$ cat config.mk
export PLATFORM = ihp-sg13g2
export DESIGN_NAME = alu_op_control_unit
export DESIGN_NICKNAME = d
export VERILOG_FILES = /design/src/rtl/alu_op_control_unit_pkg.sv /design/src/rtl/alu_op_control_unit_decode.sv /design/src/rtl/alu_op_control_unit.sv
export SDC_FILE = /design/constraint.sdc
export NUM_CORES = 1
export LEC_CHECK = 0
export ABC_CLOCK_PERIOD_IN_PS = 1400
export BUFFER_PORTS_ARGS = -buffer_cell sg13g2_buf_4
export CAP_MARGIN = 20
export CORE_MARGIN = 20
export CORE_UTILIZATION = 48
export DETAILED_ROUTE_END_ITERATION = 8
export PLACE_DENSITY = 0.81
export SLEW_MARGIN = 30
export SYNTH_ARGS = -nofsm -noshare
export SYNTH_HDL_FRONTEND = slang
export SYNTH_HIERARCHICAL = 1
export SYNTH_SLANG_ARGS = --single-unit
$ cat constraint.sdc
create_clock -name clock -period 1.4 [get_ports clock]
set_input_delay 0.14 -clock clock [delete_from_list [all_inputs] [get_ports clock]]
set_output_delay 0.14 -clock clock [all_outputs]
set_load 0.01 [all_outputs]
$ cat src/rtl/alu_op_control_unit_pkg.sv
// rtl/alu_op_control_unit_pkg.sv - shared state, class and opcode definitions for the ALU op sequencer
//
// Purpose: state encoding, instruction class codes, opcode values and the
//          opcode-to-class helper used by the decoder and the FSM.
package alu_op_control_unit_pkg;

    // Opcode values (5-bit field; wider OP_W zero-extends)
    localparam int unsigned OP_ADD = 32'd3;   // first binary op
    localparam int unsigned OP_ROL = 32'd11;  // last binary op
    localparam int unsigned OP_MUL = 32'd15;
    localparam int unsigned OP_DIV = 32'd16;
    localparam int unsigned OP_NEG = 32'd17;
    localparam int unsigned OP_NOT = 32'd18;

    typedef enum logic [3:0] {
        ST_IDLE = 4'd0,
        ST_T0   = 4'd1,
        ST_T1   = 4'd2,
        ST_T2   = 4'd3,
        ST_T3   = 4'd4,
        ST_T4   = 4'd5,
        ST_T5   = 4'd6,
        ST_T6   = 4'd7,
        ST_DONE = 4'd8
    } state_e;

    typedef enum logic [1:0] {
        CLS_BINARY  = 2'd0,
        CLS_MULDIV  = 2'd1,
        CLS_UNARY   = 2'd2,
        CLS_ILLEGAL = 2'd3
    } class_e;

    function automatic class_e classify(input logic [31:0] op);
        class_e c;
        if (op >= OP_ADD && op <= OP_ROL) begin
            c = CLS_BINARY;
        end else if (op == OP_MUL || op == OP_DIV) begin
            c = CLS_MULDIV;
        end else if (op == OP_NEG || op == OP_NOT) begin
            c = CLS_UNARY;
        end else begin
            c = CLS_ILLEGAL;
        end
        return c;
    endfunction

endpackage

$ cat src/rtl/alu_op_control_unit_decode.sv
// rtl/alu_op_control_unit_decode.sv - combinational IR field decoder for the ALU op sequencer
//
// Purpose: split IR into opcode and register fields, classify the opcode and
//          produce one-hot register selects. An out-of-range register index
//          used by the instruction's class demotes the class to illegal.
// Ports:
//   ir     in   32        instruction register contents
//   op     out  OP_W      opcode field IR[31 -: OP_W]
//   cls    out  class_e   instruction class (illegal on bad opcode or index)
//   ra_oh  out  NUM_REGS  one-hot ra (zero if out of range)
//   rb_oh  out  NUM_REGS  one-hot rb (zero if out of range)
//   rc_oh  out  NUM_REGS  one-hot rc (zero if out of range)
module alu_op_control_unit_decode
    import alu_op_control_unit_pkg::*;
#(
    parameter int NUM_REGS  = 16,
    parameter int REG_IDX_W = 4,
    parameter int OP_W      = 5
) (
    input  logic [31:0]         ir,
    output logic [OP_W-1:0]     op,
    output class_e              cls,
    output logic [NUM_REGS-1:0] ra_oh,
    output logic [NUM_REGS-1:0] rb_oh,
    output logic [NUM_REGS-1:0] rc_oh
);

    localparam int RA_MSB = 31 - OP_W;
    localparam int RB_MSB = RA_MSB - REG_IDX_W;
    localparam int RC_MSB = RB_MSB - REG_IDX_W;
    localparam int RC_LSB = RC_MSB - REG_IDX_W + 1;

    logic [REG_IDX_W-1:0] ra;
    logic [REG_IDX_W-1:0] rb;
    logic [REG_IDX_W-1:0] rc;
    logic                 ra_ok;
    logic                 rb_ok;
    logic                 rc_ok;
    logic                 idx_err;
    class_e               base_cls;
    logic                 unused_low;

    assign op = ir[31 -: OP_W];
    assign ra = ir[RA_MSB -: REG_IDX_W];
    assign rb = ir[RB_MSB -: REG_IDX_W];
    assign rc = ir[RC_MSB -: REG_IDX_W];

    // Bits below rc carry no meaning for this instruction set
    assign unused_low = ^ir[RC_LSB-1:0];

    assign ra_ok = 32'(ra) < 32'(NUM_REGS);
    assign rb_ok = 32'(rb) < 32'(NUM_REGS);
    assign rc_ok = 32'(rc) < 32'(NUM_REGS);

    assign ra_oh = ra_ok ? (NUM_REGS'(1) << ra) : '0;
    assign rb_oh = rb_ok ? (NUM_REGS'(1) << rb) : '0;
    assign rc_oh = rc_ok ? (NUM_REGS'(1) << rc) : '0;

    assign base_cls = classify(32'(op));

    // Only the fields a class actually uses can make it illegal
    always_comb begin
        idx_err = 1'b0;
        case (base_cls)
            CLS_BINARY: idx_err = !(ra_ok && rb_ok && rc_ok);
            CLS_MULDIV: idx_err = !(rb_ok && rc_ok);
            CLS_UNARY:  idx_err = !(ra_ok && rb_ok);
            default:    idx_err = 1'b0;
        endcase
    end

    assign cls = idx_err ? CLS_ILLEGAL : base_cls;

endmodule

$ cat src/rtl/alu_op_control_unit.sv
// rtl/alu_op_control_unit.sv - Moore control sequencer for fetch and ALU register ops
//
// Purpose: fetches one instruction (T0..T2, T1 stretched by MEM_WAIT) and runs
//          binary, unary and two-result mul/div ops, driving datapath strobes.
// Ports:
//   clock, clear (async active-high), run        inputs
//   ir [31:0]                                    IR contents, valid from T3
//   PCout MARin IncPC PCin read MDRin MDRout IRin Yin              strobes
//   Zhighin Zlowin ZHIout ZLOout HIin LOin                          Z/HI/LO strobes
//   Rin/Rout [NUM_REGS-1:0]                      one-hot register strobes
//   operation [OP_W-1:0]                         ALU opcode during execute
//   busy, done, illegal                          status
module alu_op_control_unit
    import alu_op_control_unit_pkg::*;
#(
    parameter int NUM_REGS  = 16,
    parameter int REG_IDX_W = 4,
    parameter int OP_W      = 5,
    parameter int MEM_WAIT  = 0
) (
    input  logic                clock,
    input  logic                clear,
    input  logic                run,
    input  logic [31:0]         ir,
    output logic                PCout,
    output logic                MARin,
    output logic                IncPC,
    output logic                PCin,
    output logic                read,
    output logic                MDRin,
    output logic                MDRout,
    output logic                IRin,
    output logic                Yin,
    output logic                Zhighin,
    output logic                Zlowin,
    output logic                ZHIout,
    output logic                ZLOout,
    output logic                HIin,
    output logic                LOin,
    output logic [NUM_REGS-1:0] Rin,
    output logic [NUM_REGS-1:0] Rout,
    output logic [OP_W-1:0]     operation,
    output logic                busy,
    output logic                done,
    output logic                illegal
);

    localparam logic [3:0] WAIT_INIT = 4'(MEM_WAIT);

    state_e              state_q;
    logic [3:0]          wait_q;
    logic [OP_W-1:0]     op;
    class_e              cls;
    logic [NUM_REGS-1:0] ra_oh;
    logic [NUM_REGS-1:0] rb_oh;
    logic [NUM_REGS-1:0] rc_oh;

    // IR is a datapath register held from T3 to the end of the instruction,
    // so decoding it live is stable across every execute state.
    alu_op_control_unit_decode #(
        .NUM_REGS  (NUM_REGS),
        .REG_IDX_W (REG_IDX_W),
        .OP_W      (OP_W)
    ) u_decode (
        .ir    (ir),
        .op    (op),
        .cls   (cls),
        .ra_oh (ra_oh),
        .rb_oh (rb_oh),
        .rc_oh (rc_oh)
    );

    always_ff @(posedge clock or posedge clear) begin
        if (clear) begin
            state_q <= ST_IDLE;
            wait_q  <= 4'd0;
        end else begin
            case (state_q)
                ST_IDLE: begin
                    if (run) begin
                        state_q <= ST_T0;
                    end
                end
                ST_T0: begin
                    state_q <= ST_T1;
                    wait_q  <= WAIT_INIT;
                end
                ST_T1: begin
                    // T1 lasts 1+MEM_WAIT cycles
                    if (wait_q == 4'd0) begin
                        state_q <= ST_T2;
                    end else begin
                        wait_q <= wait_q - 4'd1;
                    end
                end
                ST_T2: state_q <= ST_T3;
                ST_T3: state_q <= (cls == CLS_ILLEGAL) ? ST_IDLE : ST_T4;
                ST_T4: state_q <= (cls == CLS_UNARY) ? ST_DONE : ST_T5;
                ST_T5: state_q <= (cls == CLS_MULDIV) ? ST_T6 : ST_DONE;
                ST_T6: state_q <= ST_DONE;
                ST_DONE: state_q <= run ? ST_T0 : ST_IDLE;
                default: state_q <= ST_IDLE;
            endcase
        end
    end

    always_comb begin
        PCout     = 1'b0;
        MARin     = 1'b0;
        IncPC     = 1'b0;
        PCin      = 1'b0;
        read      = 1'b0;
        MDRin     = 1'b0;
        MDRout    = 1'b0;
        IRin      = 1'b0;
        Yin       = 1'b0;
        Zhighin   = 1'b0;
        Zlowin    = 1'b0;
        ZHIout    = 1'b0;
        ZLOout    = 1'b0;
        HIin      = 1'b0;
        LOin      = 1'b0;
        Rin       = '0;
        Rout      = '0;
        operation = '0;
        busy      = (state_q != ST_IDLE);
        done      = 1'b0;
        illegal   = 1'b0;
        case (state_q)
            ST_T0: begin
                PCout  = 1'b1;
                MARin  = 1'b1;
                IncPC  = 1'b1;
                Zlowin = 1'b1;
            end
            ST_T1: begin
                ZLOout = 1'b1;
                PCin   = 1'b1;
                read   = 1'b1;
                MDRin  = 1'b1;
            end
            ST_T2: begin
                MDRout = 1'b1;
                IRin   = 1'b1;
            end
            ST_T3: begin
                operation = op;
                case (cls)
                    CLS_BINARY, CLS_MULDIV: begin
                        Rout = rb_oh;
                        Yin  = 1'b1;
                    end
                    CLS_UNARY: begin
                        Rout   = rb_oh;
                        Zlowin = 1'b1;
                    end
                    default: illegal = 1'b1;
                endcase
            end
            ST_T4: begin
                operation = op;
                case (cls)
                    CLS_BINARY: begin
                        Rout   = rc_oh;
                        Zlowin = 1'b1;
                    end
                    CLS_MULDIV: begin
                        Rout    = rc_oh;
                        Zhighin = 1'b1;
                        Zlowin  = 1'b1;
                    end
                    CLS_UNARY: begin
                        ZLOout = 1'b1;
                        Rin    = ra_oh;
                    end
                    default: operation = op;
                endcase
            end
            ST_T5: begin
                operation = op;
                if (cls == CLS_MULDIV) begin
                    ZHIout = 1'b1;
                    HIin   = 1'b1;
                end else begin
                    ZLOout = 1'b1;
                    Rin    = ra_oh;
                end
            end
            ST_T6: begin
                operation = op;
                ZLOout    = 1'b1;
                LOin      = 1'b1;
            end
            ST_DONE: done = 1'b1;
            default: busy = (state_q != ST_IDLE);
        endcase
    end

endmodule
======== Yosys cells after proc, flatten, opt, wreduce, memory -nomap -nowiden ========
Cells that the tools add are included.
cells by class
  add/sub/neg operators ................... 1
  magnitude comparators ................... 2
  equality and inequality tests ........... 18
  shifts and indexed selects .............. 3
  mux-type cells .......................... 35
  reductions and logical operators ........ 14
operators by type and width
  kind                  count
  $mux 16               4
  $pmux 16 s2           2
  $shl 1x4->16 const A  3
  $pmux 4 s9            1
  $mux 4                5
  $eq 4x3->1 const B    4
  $mux 1                16
  $eq 5x5->1 const B    3
  $eq 4x2->1 const B    2
  $logic_not 4->1       2
  $pmux 4 s2            1
  $ne 2x2->1 const B    3
  $pmux 1 s3            2
  $eq 5x4->1 const B    1
  $ge 5x2->1 const B    1
  $le 5x4->1 const B    1
  $mux 5                1
  $eq 2x2->1 const B    2
  $eq 4x1->1 const B    1
  $eq 4x4->1 const B    1
  $mux 2                2
  $reduce_and 2->1      2
  $reduce_bool 4->1     1
  $reduce_or 2->1       2
  other kinds (9)       10
word-level totals
  register bits ........................... 8
  bits of input ports ..................... 35
  output and inout bits ................... 55
  logic and storage cells ................. 75

======== Depth between registers and ports, before layout ========
Gate-level depths: netlist of the first run.
  depth in word-level cells ............... 9
  mapped depth ............................ 8
  depth with buffers taken out ............ 7

======== By module ========
Netlist of the first run, hierarchy kept.
by module, submodules not included
  module                      instances  cells each  area each (sq um)  sequential area each (sq um)
  alu_op_control_unit         1          167         1861.5             391.9
  alu_op_control_unit_decode  1          86          720.3              0.0

======== Worst setup path before layout of the first run ========
OpenSTA, ideal clock, no wires.
  path kind ............................... input port to output port
  from .................................... input port ir[30]
  to ...................................... output port Rin[10]
  arrival time ............................ 1.064 ns
  path slack .............................. 0.196 ns
  cell stages on the path ................. 8
  cell sequence ........................... nand2b_2 o21ai_1 a21oi_1 nand2b_1 nand3b_1 a21oi_2 buf_2 and2_1
between the ends
  elaborated cells on any way between the ends .. 17
  classes of those cells .................. order compare (2); eq/ne (6); mux (6); reduce/logical (3)
RTL lines
  item                                                                RTL line                                                RTL
  start, declared                                                     alu_op_control_unit.sv:24                               input logic [31:0] ir,
  parallel branches: the longest is 3 deep, another holds $ge 5x2->1  -
  $mux 2 *                                                            alu_op_control_unit_pkg.sv:36                           if (op >= OP_ADD && op <= OP_ROL) begin
  via cls[1]                                                          alu_op_control_unit.sv:53                               class_e cls;
  $eq 2x1->1 or $eq 2x2->1 (tied branches)                            alu_op_control_unit.sv:181, alu_op_control_unit.sv:162
  $mux 16, on equally long branches                                   alu_op_control_unit.sv:181, alu_op_control_unit.sv:162
  $pmux 16 s2 *                                                       alu_op_control_unit.sv:129                              case (state_q)
  end, declared                                                       alu_op_control_unit.sv:40                               output logic [NUM_REGS-1:0] Rin,
Mark *: on every way through the listed nets, which the timed path passes.

======== Worst setup path after layout of the first run ========
  from .................................... input port ir[30]
  to ...................................... output port Rin[5]
Same word-level chain as after synthesis.

==> results.ini, run 1 <==
[die]
dieHeight_microns = 113
core.rowCount = 18
dieArea_sq_mm = 0.0128
start_util = 0.520
boundaryPins = 90
design.core.area_sq_mm = 0.00496
taps = 0
dieWidth_microns = 113

[synthesis]
ys.flop_type = dfrbpq_1
synth_area_leaders = dfrbpq_1 (15%), nor2_1 (11%), nor3_1 (8.8%)
ys_warn_count = 4
synth_common_cells = nor2_1 (39), inv_1 (25), nor3_1 (25)
synthMostInstantiatedCell = nor2_1
synth_compound_area_frac = 0.129
synth_comb_area_leader = simple AND/OR/NAND/NOR gates
synth.area.mux_share = 0.0141
synth_top_cell_by_area = dfrbpq_1
synth-seq-cells = 8
synth-xor-area-share = 0.00562
yosysSeqAreaShare = 0.152
syn_nets = 288
synth_cells = 253
synth_top_area_share = 0.152
synth_area_sq_mm = 0.00258
synth.distinct_cells = 32
yosys.area_share.simple = 0.552
avgSynthCellArea_sq_um = 10.2

[sta]
timing.fmax_mhz = 739
min_period_ns = 1.35
drv_fanout = 0
slew_headroom = 0.911
rsz0062_at_grt = yes
worst_slew_pin_slew_ns = 0.222
fin_crit_sh = 0.967
hold_viol = 0
finClkSkew_ns = 0.0000956
tns_ns = 0
drv_slew = 0
setup_viol = 0

[final_layout]
n_antenna_cell = 0
layout-drive-gt1-share = 0.314
final_util = 0.739
fin_cells = 331
fin_nets = 368
nFillCells = 273
final_design_area_no_fill_sq_mm = 0.00367
syn2layout_area_growth_pct = 42.2

[clocking]
cts_buffers = 3
clkLatencyLatePin_ns = 0.16
cts_tree = done
hold_buffers = 0
cts_sinks = 8
htree_levels = 1
clk_pin_slew_ns = 0.03
clock-root-buffer = buf_4
clock_path_buffers = 2

[worst_setup_path]
crit_path_start_kind = input pin
end_kind = primary output
crit_type = input pin to primary output
cp.arrival_ns = 1.21
critPathMaxFanout = 6
cp_data_required_time_ns = 1.26

[power]
seqPwrFrac = 0.305
power.leakage_nw = 106
netSwitchingFraction = 0.377
vdd_drop_max_mv = 4.64
power_density_mw_per_mm2 = 415
clock_power_share = 0.081
intPower_mw = 0.949
p_comb_frac = 0.614
p_sw_mw = 0.573

[placed_design]
portBuffers = 74
place_hpwl_microns = 5990
place_area_sq_mm = 0.00355
routabilityCongestion = 0.558
dp.cells = 324

[drt]
drt_iter0_drc = 86
vias = 1774
wire_per_inst_microns = 21.0
routed_wl_microns = 6960
ant_nets = 0
route.detailed.drc = 0
viasPerCell = 5.36
dr.pass1.iters = 4

[global_routing]
grtUsagemetal4 = 0
grt_max_degree = 9
overflow = 0
use_metal3 = 0.110
antenna_found_initial = 0
use_metal2 = 0.197
grt_pass1_vias = 1731
grt_first_pass_wirelength_microns = 10700
grtUsageTotal = 0.0740
top_usage_layer = Metal2

[flow_run]
drv_cap = 0

[outcome]
status = complete, no violations

[min_path]
hp-class = input pin to flip-flop

-- registers in the layout (all words and copies together) (netlist names) --
signal / cells
wait_q: 4
state_q: 4
-- final timing paths --
check	slack, ns	cells after the start	to	from
min in group asynchronous	0.37	2	wait_q[3]	clear
worst max register to register	0.30	6	wait_q[3]	state_q[0]
worst max-delay path	0.05	11	Rin[5]	ir[30]
max in group asynchronous	1.01	2	wait_q[1]	clear
worst min-delay path	0.21	3	state_q[0]	run
worst min register to register	0.30	1	wait_q[3]	wait_q[3]
-- cell usage in the layout, fill, tap and decap left out, types with 5 or more instances in the layout --
cell / count
buf_4: 81
nor2_1: 39
inv_1: 25
o21ai_1: 23
and2_1: 23
nand2b_1: 22
nor3_1: 22
nand2_1: 19
buf_1: 13
nand2_2: 10
dfrbpq_1: 8
a21oi_1: 7
nand3_1: 5
-- repair_timing --
item | in CTS | in global routing
gates resized for setup | 1 | 8
setup endpoints to repair | 7 | 34
setup buffers | 0 | 4
pin swaps | 0 | 3
-- area by class of cell --
cell class,instances,area (sq um),area share
clock buffer,3,43.5,0.0119
timing repair buffer,95,1260,0.344
inverter,25,136,0.0371
multi-input combinational,200,1840,0.500
sequential,8,392,0.107
-- through the flow --
stage | power (mW) | setup WS, ns | hold WS (ns)
floorplan | 1.06 | 0.196 | 0.266
global placement | 1.37 | 0.0250 | 0.285
detailed placement | 1.39 | -0.00260 | 0.292
CTS | 1.52 | 0.0226 | 0.204
global route | 1.63 | -0.0694 | 0.220
finish | 1.52 | 0.0466 | 0.212
-- cells by family (layout without fill, tap and decap cells) --
logic type	count (synthesis)	in the layout
AND/OR/NAND/NOR	162	162
flip-flops	8	8
XOR/XNOR	1	1
multiplexers	2	2
AO/OA/AOI/OAI	35	35
buffers and inverters	45	123
-- power by group through the flow --
stage                     logic, mW  clock network [mW]  registers [mW]
after global routing           1.03               0.134           0.472
after floorplan               0.627                   0           0.437
after CTS                     0.927               0.126           0.463
final                         0.934               0.123           0.465
after detailed placement      0.920                   0           0.466
after global placement        0.905                   0           0.466
-- critical path: stages --
cell,delay [ns]
buf_4,0.07
nand2b_2,0.09
o21ai_1,0.08
a21oi_2,0.11
buf_1,0.10
nand2b_1,0.08
nand3b_1,0.11
a21oi_2,0.10
buf_2,0.12
and2_1,0.11
buf_4,0.10
-- routing by layer --
layer	wire length [microns]	share of wire	vias up
Metal5	0	0	-
Metal4	114	0.016	0
Metal1	-	-	969
Metal2	3800	0.55	776
Metal3	3050	0.44	29
Power figures use the tool's default switching activity.
==> inputs of run 2 (changes only) <==
--- a/config.mk
+++ b/config.mk
@@ -5,7 +5,7 @@
 export SDC_FILE = /design/constraint.sdc
 export NUM_CORES = 1
 export LEC_CHECK = 0
-export ABC_CLOCK_PERIOD_IN_PS = 1400
+export ABC_CLOCK_PERIOD_IN_PS = 1500
 export BUFFER_PORTS_ARGS = -buffer_cell sg13g2_buf_4
 export CAP_MARGIN = 20
 export CORE_MARGIN = 20
==> constraint.sdc (replaced) <==
create_clock -name clock -period 1.5 [get_ports clock]
set_input_delay 0.15 -clock clock [delete_from_list [all_inputs] [get_ports clock]]
set_output_delay 0.15 -clock clock [all_outputs]
set_load 0.01 [all_outputs]
==> run 2 against run 1 <==
Via count is 2.4% lower. Critical path depth stayed put. Clock power is 5% lower. Sequential power is 6.2% lower. Combinational power is 9.2% lower. Die area stayed put. Utilization is 1.3 points lower. Register-to-register slack better by 0.15 ns. Wire length is 4.1% lower. Design area is 1.7% lower. Cell count is 1.2% lower. Critical endpoint unchanged. Largest cell class unchanged. Largest power group unchanged.
==> results.ini, run 2 (synthesis gave the netlist of run 1 again) <==
[outcome]
status = complete, no violations

[sta]
drv_slew = 0  ; unchanged
fin_crit_sh = 0.929
tns_ns = 0  ; unchanged
hold_viol = 0  ; unchanged
drv_fanout = 0  ; unchanged
slew_headroom = 0.910  ; -0.00155
fin_ws_ns = 0.106  ; +0.0598 ns
hold_ws_ns = 0.218  ; +0.00620 ns
setup_viol = 0  ; unchanged
timing.fmax_mhz = 718
worst_slew_pin_slew_ns = 0.226  ; +0.00390 ns
min_period_ns = 1.39
finClkSkew_ns = 0.000584  ; +0.000488 ns
rsz0062_at_grt = no

[die]
dieHeight_microns = 113  ; unchanged
taps = 0  ; unchanged
boundaryPins = 90  ; unchanged
dieWidth_microns = 113  ; unchanged
dieArea_sq_mm = 0.0128  ; unchanged
start_util = 0.520  ; unchanged
design.core.area_sq_mm = 0.00496  ; unchanged
core.rowCount = 18  ; unchanged

[final_layout]
final_util = 0.727  ; -0.0128
layout_commonest_cell = buf_4
fin_nets = 364  ; -1.1%
fin_cells = 327  ; -1.2%
seq_area_sq_um = 392  ; unchanged
syn2layout_area_growth_pct = 39.7
reg.largest.list = state_q (4), wait_q (4)
layout-drive-gt1-share = 0.306  ; -0.00839
final_design_area_no_fill_sq_mm = 0.00361  ; -1.7%
n_antenna_cell = 0  ; unchanged
mostFrequentLayoutCells = buf_4 (77), nor2_1 (39), inv_1 (25)
nFillCells = 273  ; unchanged
multiInputGateArea_sq_mm = 0.00183  ; -0.39%

[worst_setup_path]
cp_data_required_time_ns = 1.35  ; +0.09 ns
crit_path_start_kind = input pin
cp_slowest_cell = a21oi_2
critPathMaxFanout = 8  ; +2
crit_buf_inv = 4  ; unchanged
crit_type = input pin to primary output
max_stage_delay_ns = 0.12  ; about the same
end_kind = primary output
cp_cell_sequence = buf_4 -> nand2b_2 -> o21ai_1 -> a21oi_2 -> nand2b_1 -> nand3b_1 -> a21oi_2 -> buf_2 -> buf_2 -> and2_1 -> buf_4
cp.arrival_ns = 1.24  ; +0.03 ns
critPathTopFamily = simple AND/OR/NAND/NOR gates

[placed_design]
portBuffers = 74  ; unchanged
place_hpwl_microns = 5840  ; -2.5%
dp.cells = 324  ; unchanged
place_ws_ns = -0.00977  ; -0.00717 ns
routabilityCongestion = 0.569  ; +1.9%
place_area_sq_mm = 0.00354  ; -0.31%

[power]
p_sw_mw = 0.523  ; -8.7%
power_density_mw_per_mm2 = 388  ; -6.3%
vdd_drop_max_mv = 8.99  ; +94%
clock_power_share = 0.083  ; +0.002
p_comb_frac = 0.605  ; -0.009
netSwitchingFraction = 0.374  ; -0.00315
intPower_mw = 0.878  ; -7.5%
power.leakage_nw = 110  ; +4.0%
seqPwrFrac = 0.311  ; +0.006
finalPower_mw = 1.40  ; -8.0%

[drt]
route.detailed.drc = 0  ; unchanged
wire_per_inst_microns = 20.4  ; -2.9%
routed_wl_microns = 6680  ; -4.1%
dr.pass1.iters = 4  ; unchanged
ant_nets = 0  ; unchanged
drt_iter0_drc = 65  ; -24%
vias = 1731  ; -2.4%
wl_metal2_microns = 3650  ; -3.9%
wl_metal4_microns = 125  ; +9.6%
route.metal3.wl_microns = 2900  ; -4.8%
viasPerCell = 5.29  ; -1.2%

[min_path]
hp-class = input pin to flip-flop

[clocking]
clock-root-buffer = buf_4
cts_buffers = 3  ; unchanged
cts_sinks = 8  ; unchanged
clk_pin_slew_ns = 0.03  ; about the same
clkLatencyLatePin_ns = 0.16  ; about the same
clock_path_buffers = 2  ; unchanged
htree_levels = 1  ; unchanged
post_cts.repair.setup_buffers = 0  ; unchanged
cts_tree = done
hold_buffers = 0  ; unchanged

[global_routing]
grtUsageTotal = 0.0716  ; -0.00238
antenna_found_initial = 0  ; unchanged
grt_pass1_vias = 1675  ; -3.2%
overflow = 0  ; unchanged
grt_first_pass_wirelength_microns = 10400  ; -3.7%
grt_max_degree = 9  ; unchanged

[flow_run]
drv_cap = 0  ; unchanged

## run 2: cell types whose count changed in the layout (fill, tap and decap cells not counted), sizes merged
cell  delta
buf      -4
## run 2: power by group through the flow
stage | combinational [mW] | clock (mW) | sequential (mW)
after floorplan | 0.585 | 0 | 0.408
final | 0.848 | 0.117 | 0.436
after detailed placement | 0.844 | 0 | 0.439
after global routing | 0.936 | 0.126 | 0.444
after global placement | 0.834 | 0 | 0.439
after CTS | 0.854 | 0.119 | 0.436
## run 2: area by class of cell
type                    count  area share
multi-input cells         200       0.507
repair buffers             91       0.335
flip-flops and latches      8       0.109
inverters                  25      0.0377
clock buffers               3      0.0121
## run 2: worst reg2reg max path, stage delays in order, from the launching register on
cell and delay (ns):
dfrbpq_1 0.24, buf_1 0.14, nand2b_1 0.13, nor2_1 0.21, mux2_1 0.16, o21ai_1 0.06
## run 2: path summary, 6_finish.rpt
path,depth (start not counted),slack (ns),startpoint,end
max in group asynchronous,2,1.10,clear,wait_q[2]
min reg2reg,1,0.31,wait_q[3],wait_q[3]
min in group asynchronous,2,0.38,clear,state_q[1]
max reg2reg,5,0.45,state_q[2],wait_q[2]
max,11,0.11,ir[30],Rin[5]
min,3,0.22,run,state_q[0]
## run 2: routing by layer
metal   track usage  part of all wire  vias up
Metal1            -                 -      960
Metal2        0.192              0.55      749
Metal3        0.106              0.43       22
Metal4            0             0.019        0
Metal5            0                 0        -
## run 2: repair_timing
action,CTS,global route
pin swaps,0,1
endpoints found under the setup margin,8,16
gates resized for setup,1,4
==> inputs of run 3 (changes only) <==
--- a/config.mk
+++ b/config.mk
@@ -9,9 +9,9 @@
 export BUFFER_PORTS_ARGS = -buffer_cell sg13g2_buf_4
 export CAP_MARGIN = 20
 export CORE_MARGIN = 20
-export CORE_UTILIZATION = 48
+export CORE_UTILIZATION = 45
 export DETAILED_ROUTE_END_ITERATION = 8
-export PLACE_DENSITY = 0.81
+export PLACE_DENSITY = 0.77
 export SLEW_MARGIN = 30
 export SYNTH_ARGS = -nofsm -noshare
 export SYNTH_HDL_FRONTEND = slang
==> run 3 against run 2 <==
Global-route usage is 0.37 points lower. Register-to-register slack better by 0.03 ns. Critical path depth is 1 lower. Utilization is 5.1 points lower. Non-clock buffer count is 2 higher. Combinational power is 2.7% higher. Critical path type unchanged. Sequential power hardly changed. Highest routed layer unchanged.
==> results.ini, run 3 (synthesis gave the netlist of run 1 again) <==
[min_path]
hp-class = input pin to flip-flop

[final_layout]
n_antenna_cell = 0  ; unchanged
seq_area_sq_um = 392  ; unchanged
layout-drive-gt1-share = 0.304  ; -0.00186
layout_commonest_cell = buf_4
syn2layout_area_growth_pct = 41.7
nFillCells = 315  ; +15%
mostFrequentLayoutCells = buf_4 (74), nor2_1 (39), inv_1 (25), nor3_1 (24)
fin_nets = 366  ; +0.55%
reg.largest.list = state_q (4), wait_q (4)
multiInputGateArea_sq_mm = 0.00182  ; -0.40%

[drt]
vias = 1762  ; +1.8%
ant_nets = 0  ; unchanged
viasPerCell = 5.36  ; +1.2%
route.detailed.drc = 0  ; unchanged
routed_wl_microns = 6870  ; +2.9%
drt_iter0_drc = 73  ; +12%
wire_per_inst_microns = 20.9  ; +2.2%
dr.pass1.iters = 4  ; unchanged

[outcome]
status = complete, no violations

[die]
dieArea_sq_mm = 0.0134  ; +4.3%
core.rowCount = 19  ; +1
boundaryPins = 90  ; unchanged
dieHeight_microns = 116  ; +2.1%
start_util = 0.477  ; -0.0431
design.core.area_sq_mm = 0.00541  ; +9.0%
dieWidth_microns = 116  ; +2.1%
taps = 0  ; unchanged

[sta]
worst_slew_pin_slew_ns = 0.219  ; -0.00673 ns
finClkSkew_ns = 0.00212  ; +0.00154 ns
drv_fanout = 0  ; unchanged
slew_headroom = 0.913  ; +0.00268
hold_viol = 0  ; unchanged
timing.fmax_mhz = 677  ; -5.6%
min_period_ns = 1.48  ; +0.0833 ns
fin_crit_sh = 0.985  ; +0.0555
fin_ws_ns = 0.0231  ; -0.0833 ns
drv_slew = 0  ; unchanged
setup_viol = 0  ; unchanged

[global_routing]
overflow = 0  ; unchanged
antenna_found_initial = 0  ; unchanged
grt_max_degree = 9  ; unchanged
grt_pass1_vias = 1751  ; +4.5%
grt_first_pass_wirelength_microns = 10700  ; +3.5%
grtUsageTotal = 0.0679  ; -0.00373

[clocking]
clkLatencyLatePin_ns = 0.16  ; about the same
cts_sinks = 8  ; unchanged
clock-root-buffer = buf_4
clk_pin_slew_ns = 0.03  ; about the same
hold_buffers = 0  ; unchanged
htree_levels = 1  ; unchanged
clock_path_buffers = 2  ; unchanged
cts_tree = done
cts_buffers = 3  ; unchanged

[power]
finalPower_mw = 1.42  ; +1.6%
vdd_drop_max_mv = 6.29  ; -30%
power.leakage_nw = 136  ; +23%
power_density_mw_per_mm2 = 389  ; +0.16%

[worst_setup_path]
crit_type = input pin to primary output
crit_path_end = Rin[1]
cp_data_required_time_ns = 1.35  ; about the same
reg2reg_to = wait_q[2]
rrSetupSlack_ns = 0.48  ; +0.03 ns
end_kind = primary output
setup.worst_path.start = ir[30]
crit_path_start_kind = input pin
crit-reg2reg-launch = state_q[0]
critPathMaxFanout = 6  ; -2
cp.arrival_ns = 1.33  ; +0.09 ns
r2r_cells = 5  ; unchanged

[placed_design]
portBuffers = 74  ; unchanged
routabilityCongestion = 0.556  ; -2.3%
place_ws_ns = 0.00516  ; +0.0149 ns
place_hpwl_microns = 5800  ; -0.64%

[flow_run]
drv_cap = 0  ; unchanged

[run 3: cell count changes in the layout (fill, tap and decap cells not counted), sizes merged]
| cell | before | now |
|---|---|---|
| buf | 94 | 96 |
[run 3: worst min path at each step]
stage                   start    endpoint  slack, ns  cells after the start
floorplan           wait_q[3]   wait_q[3]       0.27                      1
global placement    wait_q[3]   wait_q[3]       0.28                      1
detailed placement  wait_q[3]   wait_q[3]       0.28                      1
CTS                       run  state_q[0]       0.21                      3
global route              run  state_q[0]       0.25                      3
finish                    run  state_q[0]       0.22                      3
[run 3: per-stage QoR]
step	cell area, sq um	hold slack, ns	TNS (ns)	instances	utilization
floorplan	2580	0.266	0	253	-
global placement	3530	0.279	0	323	0.653
detailed placement	3530	0.282	0	323	0.653
CTS	3580	0.211	0	326	0.661
global route	3660	0.248	-0.445	329	0.676
finish	3660	0.219	0	329	0.676
[run 3: critical path, cell delays in order]
cell      delay, ns
buf_4          0.07
nand2b_2       0.10
nor3_1         0.16
nor3_2         0.11
nand2b_1       0.11
or2_1          0.13
a21oi_2        0.14
buf_2          0.14
and2_1         0.12
buf_8          0.09
[run 3: metal layers]
layer	global-route usage	up-vias	routed length, microns
Metal3	0.101	30	2810
Metal4	0	0	106
Metal1	-	962	-
Metal5	0	-	0
Metal2	0.182	770	3950
[run 3: report_power, final]
part	switching [mW]	internal (mW)
combinational	0.438	0.433
sequential	0.0516	0.381
clock	0.0466	0.0730
[run 3: cell type report]
| class | instances | area share |
|---|---|---|
| clock buffers | 3 | 0.0119 |
| inverters | 25 | 0.0372 |
| multi-input cells | 200 | 0.498 |
| repair buffers | 93 | 0.346 |
| flip-flops and latches | 8 | 0.107 |
[run 3: repair_timing]
item / in CTS / in global routing
resized for setup: 0 / 10
endpoints found under the hold margin: 0 / 0
endpoints found under the setup margin: 0 / 32
setup buffers: 0 / 4
